===== config.mk =====
export PLATFORM = asap7
export DESIGN_NAME = spi_mult_sequencer
export DESIGN_NICKNAME = d
export VERILOG_FILES = /design/src/rtl/spi_mult_sequencer.sv
export SDC_FILE = /design/constraint.sdc
export NUM_CORES = 1
export LEC_CHECK = 0
export ABC_AREA = 1
export BUFFER_PORTS_ARGS = -buffer_cell BUFx2_ASAP7_75t_R
export CELL_PAD_IN_SITES_DETAIL_PLACEMENT = 2
export CELL_PAD_IN_SITES_GLOBAL_PLACEMENT = 2
export CORE_ASPECT_RATIO = 1.4
export CORE_UTILIZATION = 25
export CORNER = BC
export DETAILED_ROUTE_END_ITERATION = 8
export PLACE_DENSITY = 0.67
export SETUP_SLACK_MARGIN = 20.0
export SLEW_MARGIN = 20
export SYNTH_ARGS = -nofsm -noshare
export SYNTH_HDL_FRONTEND = slang
export SYNTH_SLANG_ARGS = --single-unit
export TNS_END_PERCENT = 10

===== constraint.sdc =====
# times in ps, capacitances in fF
create_clock -name clk -period 142 [get_ports clk]
set_input_delay 35.5 -clock clk [delete_from_list [all_inputs] [get_ports clk]]
set_output_delay 35.5 -clock clk [all_outputs]
set_load 0.5 [all_outputs]

===== src/rtl/spi_mult_sequencer.sv =====
// Transaction sequencer for the SPI 4x4 multiplier peripheral.
// Receive operand, run multiplier with timeout, shift out product.
module spi_mult_sequencer #(
  parameter int OPW     = 8,
  parameter int RESW    = 8,
  parameter int TIMEOUT = 15
) (
  input  logic       clk,
  input  logic       reset,
  input  logic       sclk_posedge,
  input  logic       cs,
  input  logic       mult_done,
  output logic [1:0] mode,
  output logic       mult_start,
  output logic       miso_en,
  output logic       busy,
  output logic       err,
  output logic       xfer_done
);

  localparam int MAXW = (OPW > RESW) ? OPW : RESW;
  localparam int CW   = $clog2(MAXW + 1);
  localparam int TW   = $clog2(TIMEOUT + 1);

  localparam logic [1:0] M_HOLD  = 2'b00;
  localparam logic [1:0] M_SHIFT = 2'b01;
  localparam logic [1:0] M_LOAD  = 2'b10;

  typedef enum logic [2:0] {
    IDLE, RECV, START, WAIT,
    LOAD, SEND, DONE, ERR
  } state_t;

  state_t        st, nx;
  logic [CW-1:0] cnt, cnt_nx;
  logic [TW-1:0] tmr, tmr_nx;

  always_comb begin
    nx     = st;
    cnt_nx = cnt;
    tmr_nx = tmr;
    if (st != IDLE && cs) begin
      // cs rising beats every other event
      nx     = IDLE;
      cnt_nx = '0;
      tmr_nx = '0;
    end else begin
      unique case (st)
        IDLE: begin
          cnt_nx = '0;
          tmr_nx = '0;
          if (!cs) nx = RECV;
        end
        RECV: begin
          if (sclk_posedge) begin
            if (cnt == CW'(OPW - 1)) begin
              nx     = START;
              cnt_nx = '0;
            end else begin
              cnt_nx = cnt + CW'(1);
            end
          end
        end
        START: begin
          nx     = WAIT;
          tmr_nx = '0;
        end
        WAIT: begin
          if (mult_done) begin
            nx     = LOAD;
            tmr_nx = '0;
          end else if (tmr == TW'(TIMEOUT)) begin
            nx     = ERR;
            tmr_nx = '0;
          end else begin
            tmr_nx = tmr + TW'(1);
          end
        end
        LOAD: begin
          nx     = SEND;
          cnt_nx = '0;
        end
        SEND: begin
          if (sclk_posedge) begin
            if (cnt == CW'(RESW - 1)) begin
              nx     = DONE;
              cnt_nx = '0;
            end else begin
              cnt_nx = cnt + CW'(1);
            end
          end
        end
        DONE: nx = DONE;
        ERR:  nx = ERR;
      endcase
    end
  end

  // outputs registered from the next state so they track st exactly
  always_ff @(posedge clk) begin
    if (reset) begin
      st         <= IDLE;
      cnt        <= '0;
      tmr        <= '0;
      mode       <= M_HOLD;
      mult_start <= 1'b0;
      miso_en    <= 1'b0;
      busy       <= 1'b0;
      err        <= 1'b0;
      xfer_done  <= 1'b0;
    end else begin
      st         <= nx;
      cnt        <= cnt_nx;
      tmr        <= tmr_nx;
      mode       <= (nx == RECV || nx == SEND) ? M_SHIFT :
                    (nx == LOAD) ? M_LOAD : M_HOLD;
      mult_start <= (nx == START);
      miso_en    <= (nx == SEND);
      busy       <= (nx != IDLE);
      err        <= (nx == ERR);
      xfer_done  <= (nx == DONE) && (st != DONE);
    end
  end

endmodule


==> flow_metrics.env, run 1 <==
export IMPL_max_cap_violations=0
export IMPL_avgSynthCellArea_um2=0.1198
export IMPL_place_detailed_hpwl_um=217
export IMPL_worst_path_max_fanout=6
export IMPL_yosysTopAreaCell="DFFHQNx1"
export IMPL_dominant_cell_by_count_in_the_synthesized_netlist="INVx1"
export IMPL_internal_power_w=0.0002636
export IMPL_clock_sinks=18
export IMPL_power_density_cell_area_nw_per_um2=19830
export IMPL_final_antenna_net_count=0
export IMPL_timing_final_ws_setup_ps=-4.857
export IMPL_post_drt_via_cell_ratio=4.335
export IMPL_post_route_cells_drive_above_1_share_pct=40.97
export IMPL_critPathCaptureType="flop"
export IMPL_rsz0062_at_grt="yes"
export IMPL_fp_dieArea_um2=86.76
export IMPL_cts_buffers_inserted=3
export IMPL_timing_max_slew_rel_slack_pct=90.22
export IMPL_timing_setup_critical_path_class="flop to flop"
export IMPL_grt_ovfl_total=0
export IMPL_die_h_um=10.63
export IMPL_insertion_delay_ps=34
export IMPL_clock_input_transition_at_the_sequential_cells_of_the_worst_setup_and_hold_paths_ps=25
export IMPL_cts_max_path_buffers=2
export IMPL_synth_top_flop_cell="DFFHQNx1"
export IMPL_m4WireLength_um=8
export IMPL_switchingPower_w=0.00009754
export IMPL_layout_worst_path_cycle_share_pct=103.4
export IMPL_postSynthCellCount=111
export IMPL_initial_utilization_pct=26.03
export IMPL_ioPinCount=12
export IMPL_failing_checks="setup timing"
export IMPL_setup_violations_final=7
export IMPL_detail_route_wirelength_m2_um=101
export IMPL_num_vias=893
export IMPL_worst_path_most_repeated_cell="NOR2x2"
export IMPL_timing_final_crit_period_ps=146.9
export IMPL_fillers=330
export IMPL_postSynthNetCount=116
export IMPL_worstRegToRegCells=7
export IMPL_io_buffers=11
export IMPL_synthTopCellsByArea="DFFHQNx1 39%, NAND2x1 8.6%, INVx1 7.9%"
export IMPL_synth_largest_type_area_fraction_pct=39.47
export IMPL_placeableCoreArea_um2=51.07
export IMPL_netlist_cell_type_count=19
export IMPL_route_m3_wl_um=145
export IMPL_status="finished, violations left"
export IMPL_power_share_switching_pct=27.01
export IMPL_grt_pass1_wl_um=456
export IMPL_worstPathRequired_ps=169
export IMPL_post_layout_net_count=150
export IMPL_dr_pass1_iters=2
export IMPL_std_cell_rows=31
export IMPL_setup_tns_ps=-16.71
export IMPL_hold_buffers=0
export IMPL_max_freq_mhz=6809
export IMPL_tritoncts="done"
export IMPL_dieWidth_um=8.163
export IMPL_power_leakage_nw=11.75
export IMPL_holdCritPathClass="primary input to flop"
export IMPL_critical_path_s_largest_stage_delay_ps=42
export IMPL_flow_area_growth_from_synthesis_pct=36.95
export IMPL_combPwrFrac_pct=15.1
export IMPL_slowest_stage="DFFHQNx1"
export IMPL_ys_async_sr_fraction_pct=0
export IMPL_vdd_drop_max_mv=3.916
export IMPL_first_global_vias=1058
export IMPL_final_max_slew_viol_count=0
export IMPL_place_congestion=0.4797
export IMPL_synth_warning_count=1
export IMPL_detailedRoute_firstIterationViolations=17
export IMPL_total_power_w=0.0003612
export IMPL_worstHoldPathCells=2
export IMPL_synth_common_cells="24 x INVx1, 18 x DFFHQNx1, 13 x NAND2x1"
export IMPL_drc_errors=0
export IMPL_insertedDiodeCount=0
export IMPL_clock_tree_root_cell="BUFx2"
export IMPL_drt_wl_total_um=260
export IMPL_synth_sequential_area_ratio_pct=39.47
export IMPL_wl_per_cell_um=1.262
export IMPL_critical_path_startpoint_type="flop"
export IMPL_critical_path_cell_chain="BUFx6f -> INVx3 -> NOR2x2 -> NOR2x2 -> INVx2 -> AO21x1 -> AND3x1"
export IMPL_share_of_total_power_in_the_clock_network_pct=30.9
export IMPL_grt_start_max_net_pins=11
export IMPL_seqPwrFrac_pct=54.0
export IMPL_timing_final_hold_violations=0
export IMPL_worst_pin_slew_ps=31.28
export IMPL_crit_arrival_ps=174
export IMPL_syn_cell_area_um2=13.30
export IMPL_timing_clock_skew_ps=2.370
export IMPL_grtUsageTotal_pct=4.212
export IMPL_ctsHtreeMaxLevel=1
export IMPL_ys_ff_latch=18
## cells by family after synthesis
| family | count (synthesis) | synth area share [%] |
|---|---|---|
| and+or+nand+nor | 41 | 29.93 |
| AOI/OAI and AO/OA | 22 | 18.09 |
| buffers and inverters | 30 | 12.50 |
| DFF | 18 | 39.47 |
## path summary, 6_finish.rpt
check,startpoint,endpoint,slack [ps]
max,st[1],tmr[3],-5
min,reset,busy,7
max reg2reg,st[1],tmr[3],-5
min reg2reg,cnt[3],cnt[3],43
## placed cells by master, fill, tap and decap left out, drive strengths merged
cell type,synthesis,routed
OAI21,7,7
OR3,1,1
BUF,3,36
AND3,6,6
AO21,6,6
AOI211,1,1
NAND3,1,1
INV,27,27
AND4,1,1
OA21,3,3
AND2,4,4
DFFHQN,18,18
NOR3,1,1
AOI21,5,5
NOR2,11,11
NAND2,16,16
## through the flow
stage / util (%) / cell area, µm² / std cells / hold WS (ps) / worst slack (ps)
floorplan: - / 13.49 / 111 / 32.13 / -1.164
global placement: 34.26 / 17.50 / 200 / 42.04 / -6.824
detailed placement: 34.26 / 17.50 / 200 / 42.66 / -8.633
CTS: 35.63 / 18.20 / 206 / 6.124 / -4.556
global route: 35.66 / 18.21 / 206 / 5.732 / -10.55
finish: 35.66 / 18.21 / 206 / 7.218 / -4.857
## per-layer routing
metal,up-vias,GRT usage [%],share of wire (%)
M7,-,0,0
M6,0,0,0
M5,0,1.298,1.5
M4,4,0.8588,3.1
M3,14,10.05,56
M2,473,7.944,39
M1,402,-,-
## worst max-delay path: cells and delay by family, from the launching register on
kind	cells	cell delay (ps)
buf+inv	3	35
simple gates	3	47
compound gates	1	12
flops	1	42
## what timing repair did
action / CTS / global route
gates cloned: 0 / 0
pin swaps: 7 / 2
hold endpoints to repair: 0 / 0
endpoints found under the setup margin: 24 / 24
setup buffers: 2 / 0
resized for setup: 10 / 1
## power groups by stage
stage | Clock, W | Sequential (W) | Combinational, W
after global routing | 0.000121 | 0.000195 | 0.0000577
after CTS | 0.000115 | 0.000195 | 0.0000546
after floorplan | 0 | 0.000202 | 0.0000356
final | 0.000111 | 0.000195 | 0.0000545
after detailed placement | 0 | 0.000203 | 0.0000531
after global placement | 0 | 0.000203 | 0.0000522
## area by class of cell
cell class	instances	area [µm²]	share of cell area, %
Timing Repair Buffer	32	2.916	16.01
Inverter	27	1.327	7.286
Multi-Input combinational cell	63	6.561	36.03
Clock buffer	4	0.3353	1.841
Tap cell	62	1.808	9.928
Sequential cell	18	5.263	28.90
## flip-flops by register name, indices dropped and copies added, names as in the netlist
register / cells
mode: 2
mult_start: 1
st: 3
miso_en: 1
err: 1
busy: 1
cnt: 4
tmr: 4
xfer_done: 1
(Power assumes the default switching activity.)
==> run 2, diff against run 1 <==
--- a/config.mk
+++ b/config.mk
@@ -15,7 +15,6 @@
 export DETAILED_ROUTE_END_ITERATION = 8
 export PLACE_DENSITY = 0.67
 export SETUP_SLACK_MARGIN = 20.0
-export SLEW_MARGIN = 20
 export SYNTH_ARGS = -nofsm -noshare
 export SYNTH_HDL_FRONTEND = slang
 export SYNTH_SLANG_ARGS = --single-unit
==> constraint.sdc (replaced) <==
# times in ps, capacitances in fF
create_clock -name clk -period 128 [get_ports clk]
set_input_delay 32 -clock clk [delete_from_list [all_inputs] [get_ports clk]]
set_output_delay 32 -clock clk [all_outputs]
set_load 5 [all_outputs]
==> run 2 against run 1 <==
  * The flow still finishes with violations (setup timing)
  * Utilization up 0.31 points
  * Sequential share of layout area down 0.25 points
  * Wire length up 1.5%
  * First-iteration DRC count up 5.9%
  * Via count up 3.5%
  * Design area up 0.88%
  * Power up 4.6%
  * Sequential power up 11%
  * Combinational power up 17%
  * Critical path type unchanged
  * Critical endpoint is now xfer_done
==> flow_metrics.env, run 2 (synthesized netlist as in run 1, its figures left out) <==
export IMPL_status="finished, violations left"
export IMPL_failing_checks="setup timing"
export IMPL_cts_buffers_inserted=3
export IMPL_worstReg2RegStart="st[0]"
export IMPL_critical_path_s_largest_stage_delay_ps=47
export IMPL_grtUsageTotal_pct=4.165
export IMPL_timing_final_ws_setup_ps=-15.22
export IMPL_first_global_vias=1032
export IMPL_grt_pass1_wl_um=447
export IMPL_dr_pass1_iters=2
export IMPL_hold_path_startpoint="reset"
export IMPL_sum_of_buffers_and_inverters_on_the_critical_path=1
export IMPL_post_place_ws_ps=-21.91
export IMPL_power_density_cell_area_nw_per_um2=20550
export IMPL_placeableCoreArea_um2=51.07
export IMPL_detailedRoute_firstIterationViolations=18
export IMPL_rsz0062_at_grt="yes"
export IMPL_drc_errors=0
export IMPL_timing_max_slew_rel_slack_pct=90.37
export IMPL_initial_utilization_pct=26.03
export IMPL_clock_sinks=18
export IMPL_post_layout_net_count=153
export IMPL_insertedDiodeCount=0
export IMPL_worst_path_max_fanout=3
export IMPL_die_h_um=10.63
export IMPL_setup_violations_final=18
export IMPL_post_drt_via_cell_ratio=4.442
export IMPL_crit_arrival_ps=170
export IMPL_worstRegToRegCells=7
export IMPL_slowest_stage="DFFHQNx1"
export IMPL_top_regs="cnt: 4 flops, tmr: 4 flops, st: 3 flops"
export IMPL_clock_input_transition_at_the_sequential_cells_of_the_worst_setup_and_hold_paths_ps=21
export IMPL_timing_final_crit_period_ps=143.2
export IMPL_timing_setup_critical_path_class="flop to flop"
export IMPL_m4_resource_use_gr_pct=1.145
export IMPL_grt_start_max_net_pins=10
export IMPL_hold_ws_ps=4.522
export IMPL_critical_path_cell_chain="BUFx3 -> NAND2x2 -> OAI21x1 -> NAND2x2 -> AOI21x1 -> NAND2x2 -> NOR2x1"
export IMPL_timing_clock_skew_ps=2.381
export IMPL_io_buffers=11
export IMPL_placedCellCount=203
export IMPL_insertion_delay_ps=33
export IMPL_cts_max_path_buffers=2
export IMPL_std_cell_rows=31
export IMPL_setup_tns_ps=-208.6
export IMPL_post_route_cells_drive_above_1_share_pct=41.10
export IMPL_worst_path_most_repeated_cell="NAND2x2"
export IMPL_fp_dieArea_um2=86.76
export IMPL_placed_cell_area_um2=17.76
export IMPL_final_instance_count_excl_fill=208
export IMPL_max_cap_violations=0
export IMPL_grt_ovfl_total=0
export IMPL_place_detailed_hpwl_um=232.8
export IMPL_vdd_drop_max_mv=3.302
export IMPL_wl_per_cell_um=1.269
export IMPL_highest_count_cells_in_the_layout_ignoring_fill_and_taps="28 x BUFx3, 20 x INVx1, 17 x DFFHQNx1"
export IMPL_whs_endpoint="busy"
export IMPL_layout_worst_path_cycle_share_pct=111.9
export IMPL_crit_reg2reg_capture="xfer_done"
export IMPL_place_congestion=0.4801
export IMPL_grt_use_m3_pct=9.790
export IMPL_holdCritPathClass="primary input to flop"
export IMPL_num_vias=924
export IMPL_ioPinCount=12
export IMPL_layout_commonest_cell="BUFx3"
export IMPL_power_leakage_nw=12.06
export IMPL_max_freq_mhz=6982
export IMPL_final_antenna_net_count=0
export IMPL_worst_pin_slew_ps=30.83
export IMPL_final_max_slew_viol_count=0
export IMPL_clock_tree_root_cell="BUFx2"
export IMPL_critical_path_startpoint_type="flop"
export IMPL_reg2reg_slack_ps=-15
export IMPL_critPathCaptureType="flop"
export IMPL_cp_top_family="flip-flops"
export IMPL_m2_track_demand_over_resource_in_global_routing_pct=7.338
export IMPL_flow_area_growth_from_synthesis_pct=38.16
export IMPL_finalInstanceArea_um2=18.37
export IMPL_drt_wl_total_um=264
export IMPL_busiest_metal_layer_after_global_routing="M3"
export IMPL_timing_final_hold_violations=0
export IMPL_worstPathRequired_ps=155
export IMPL_dieWidth_um=8.163
export IMPL_worstHoldPathCells=2
export IMPL_ctsHtreeMaxLevel=1
export IMPL_tritoncts="done"
run 2: power by group:
group / internal, W / switching (W) / total [W]
combinational: 0.0000291 / 0.0000350 / 0.0000640
clock: 0.0000321 / 0.0000652 / 0.0000973
sequential: 0.000214 / 0.00000220 / 0.000216
total: 0.000275 / 0.000102 / 0.000378
run 2: how the worst max path moves through the flow:
stage                     startpoint         to  slack [ps]  cells after the start
after global placement         st[0]  xfer_done         -20                      7
after CTS                     cnt[0]    miso_en         -17                      7
final                          st[0]  xfer_done         -15                      7
after global routing           st[0]     tmr[1]         -22                      6
after detailed placement       st[1]     tmr[3]         -22                      7
after floorplan                st[1]        err         -15                      7
run 2: what timing repair did:
action                                  in CTS  in global routing
setup buffers                                1                  1
pin swaps                                    4                  8
endpoints found under the setup margin      24                 24
resized for setup                           10                  2
hold buffers                                 0                  0
run 2: area by class of cell:
cell class / instances / area [µm²]
fillers: 325 / 32.70
multi-input cells: 63 / 6.561
flip-flops and latches: 18 / 5.263
repair buffers: 35 / 3.178
well taps: 62 / 1.808
inverters: 27 / 1.341
clock buffers: 3 / 0.2187
run 2: through the flow:
step | util [%] | power (W)
after floorplan | - | 0.0002664
after global placement | 34.77 | 0.0002871
after detailed placement | 34.77 | 0.0002880
after CTS | 35.74 | 0.0003815
after global routing | 35.97 | 0.0003913
final | 35.97 | 0.0003776
run 2: layer usage:
layer,wire [µm],up-vias
M1,-,407
M2,93,495
M3,151,16
M4,12,6
M5,6,0
M6,0,0
M7,0,-
run 2: worst register-to-register path: stages (launching register included):
cell	delay [ps]
DFFHQNx1	47
BUFx3	19
NAND2x2	7
OAI21x1	15
NAND2x2	12
AOI21x1	20
NAND2x2	10
NOR2x1	8
==> run 3, diff against run 2 <==
--- a/config.mk
+++ b/config.mk
@@ -18,4 +18,4 @@
 export SYNTH_ARGS = -nofsm -noshare
 export SYNTH_HDL_FRONTEND = slang
 export SYNTH_SLANG_ARGS = --single-unit
-export TNS_END_PERCENT = 10
+export TNS_END_PERCENT = 1
==> run 3 against run 2 <==
  * The flow still finishes with violations (setup timing)
  * Non-clock buffer count stayed put
  * Power did not move
  * Maximum frequency is the same
  * Worst hold slack unchanged
  * Register-to-register slack barely moved
  * Largest cell class unchanged
  * Sequential power is essentially flat
  * Count of clock-buffer cells in the layout unchanged
  * Critical path depth unchanged
  * Highest routed layer unchanged
  * Worst setup slack stayed put
  * Clock power about the same
  * Utilization unchanged
  * Cell count did not move
==> flow_metrics.env, run 3 (synthesized netlist as in run 1, its figures left out) <==
export IMPL_grtUsageTotal_pct=4.165
export IMPL_finish_utilization_pct=35.97
export IMPL_max_cap_violations=0
export IMPL_grt_start_max_net_pins=10
export IMPL_power_leakage_nw=12.06
export IMPL_post_layout_net_count=153
export IMPL_drt_wl_total_um=264
export IMPL_finalInstanceArea_um2=18.37
export IMPL_timing_setup_critical_path_class="flop to flop"
export IMPL_clock_sinks=18
export IMPL_critPathCaptureType="flop"
export IMPL_ctsHtreeMaxLevel=1
export IMPL_timing_final_ws_setup_ps=-15.22
export IMPL_place_detailed_hpwl_um=232.8
export IMPL_layout_commonest_cell="BUFx3"
export IMPL_placed_cell_area_um2=17.76
export IMPL_initial_utilization_pct=26.03
export IMPL_clock_input_transition_at_the_sequential_cells_of_the_worst_setup_and_hold_paths_ps=21
export IMPL_timing_final_hold_violations=0
export IMPL_vdd_drop_max_mv=3.302
export IMPL_insertion_delay_ps=33
export IMPL_power_density_cell_area_nw_per_um2=20550
export IMPL_worst_pin_slew_ps=30.83
export IMPL_holdCritPathClass="primary input to flop"
export IMPL_grt_pass1_wl_um=447
export IMPL_worst_path_max_fanout=3
export IMPL_critical_path_startpoint_type="flop"
export IMPL_drc_errors=0
export IMPL_top_regs="cnt: 4 flops, tmr: 4 flops, st: 3 flops"
export IMPL_timing_final_crit_period_ps=143.2
export IMPL_final_instance_count_excl_fill=208
export IMPL_placedCellCount=203
export IMPL_timing_clock_skew_ps=2.381
export IMPL_ioPinCount=12
export IMPL_hold_buffers=0
export IMPL_rsz0062_at_grt="yes"
export IMPL_post_drt_via_cell_ratio=4.442
export IMPL_flow_area_growth_from_synthesis_pct=38.16
export IMPL_place_congestion=0.4801
export IMPL_num_vias=924
export IMPL_placeableCoreArea_um2=51.07
export IMPL_grt_ovfl_total=0
export IMPL_detailedRoute_firstIterationViolations=18
export IMPL_std_cell_rows=31
export IMPL_tritoncts="done"
export IMPL_timing_max_slew_rel_slack_pct=90.37
export IMPL_final_antenna_net_count=0
export IMPL_die_h_um=10.63
export IMPL_dr_pass1_iters=2
export IMPL_failing_checks="setup timing"
export IMPL_worstPathRequired_ps=155
export IMPL_cts_max_path_buffers=2
export IMPL_hold_ws_ps=4.522
export IMPL_fp_dieArea_um2=86.76
export IMPL_io_buffers=11
export IMPL_max_freq_mhz=6982
export IMPL_insertedDiodeCount=0
export IMPL_setup_violations_final=18
export IMPL_cts_buffers_inserted=3
export IMPL_final_max_slew_viol_count=0
export IMPL_first_global_vias=1032
export IMPL_highest_count_cells_in_the_layout_ignoring_fill_and_taps="28 x BUFx3, 20 x INVx1, 17 x DFFHQNx1"
export IMPL_layout_worst_path_cycle_share_pct=111.9
export IMPL_clock_tree_root_cell="BUFx2"
export IMPL_dieWidth_um=8.163
export IMPL_status="finished, violations left"
export IMPL_post_route_cells_drive_above_1_share_pct=41.10
export IMPL_crit_arrival_ps=170
export IMPL_wl_per_cell_um=1.269
[run 3: cell counts in the layout (fill, tap and decap cells not counted)]
Identical to the previous run, type by type.
[run 3: worst paths after layout]
check	startpoint	to	slack [ps]	cells after the start
worst max-delay path	st[0]	xfer_done	-15	7
worst min-delay path	reset	busy	5	2
worst max register to register	st[0]	xfer_done	-15	7
worst min register to register	cnt[3]	cnt[3]	43	2
[run 3: repair_timing]
| item | 4_1_cts | 5_1_grt |
|---|---|---|
| setup buffers | 1 | 1 |
| resized for setup | 10 | 2 |
| pin swaps | 4 | 8 |
| setup endpoints to repair | 24 | 24 |
[run 3: cell type report]
class	instances	area, µm²
fillers	325	32.70
multi-input cells	63	6.561
flip-flops and latches	18	5.263
repair buffers	35	3.178
well taps	62	1.808
inverters	27	1.341
clock buffers	3	0.2187
[run 3: metal layers]
| metal | track usage [%] | wire (µm) | vias to the layer above |
|---|---|---|---|
| M7 | 0 | 0 | - |
| M1 | - | - | 407 |
| M6 | 0 | 0 | 0 |
| M4 | 1.145 | 12 | 6 |
| M3 | 9.790 | 151 | 16 |
| M5 | 1.797 | 6 | 0 |
| M2 | 7.338 | 93 | 495 |
[run 3: through the flow]
| stage | setup slack [ps] | total power (W) | TNS [ps] |
|---|---|---|---|
| 3_5_place_dp | -21.91 | 0.0002880 | -302.6 |
| 2_1_floorplan | -15.16 | 0.0002664 | -166.8 |
| 5_1_grt | -22.08 | 0.0003913 | -331.1 |
| 6_report | -15.22 | 0.0003776 | -208.6 |
| 3_3_place_gp | -20.18 | 0.0002871 | -278.0 |
| 4_1_cts | -16.66 | 0.0003815 | -229.0 |
[run 3: power breakdown]
group | switching [W] | total, W | internal (W)
logic | 0.0000350 | 0.0000640 | 0.0000291
registers | 0.00000220 | 0.000216 | 0.000214
clock network | 0.0000652 | 0.0000973 | 0.0000321
[run 3: worst max-delay path, cell delays in order, from the launching register on]
cell and delay, ps:
DFFHQNx1 47, BUFx3 19, NAND2x2 7, OAI21x1 15, NAND2x2 12, AOI21x1 20
NAND2x2 10, NOR2x1 8
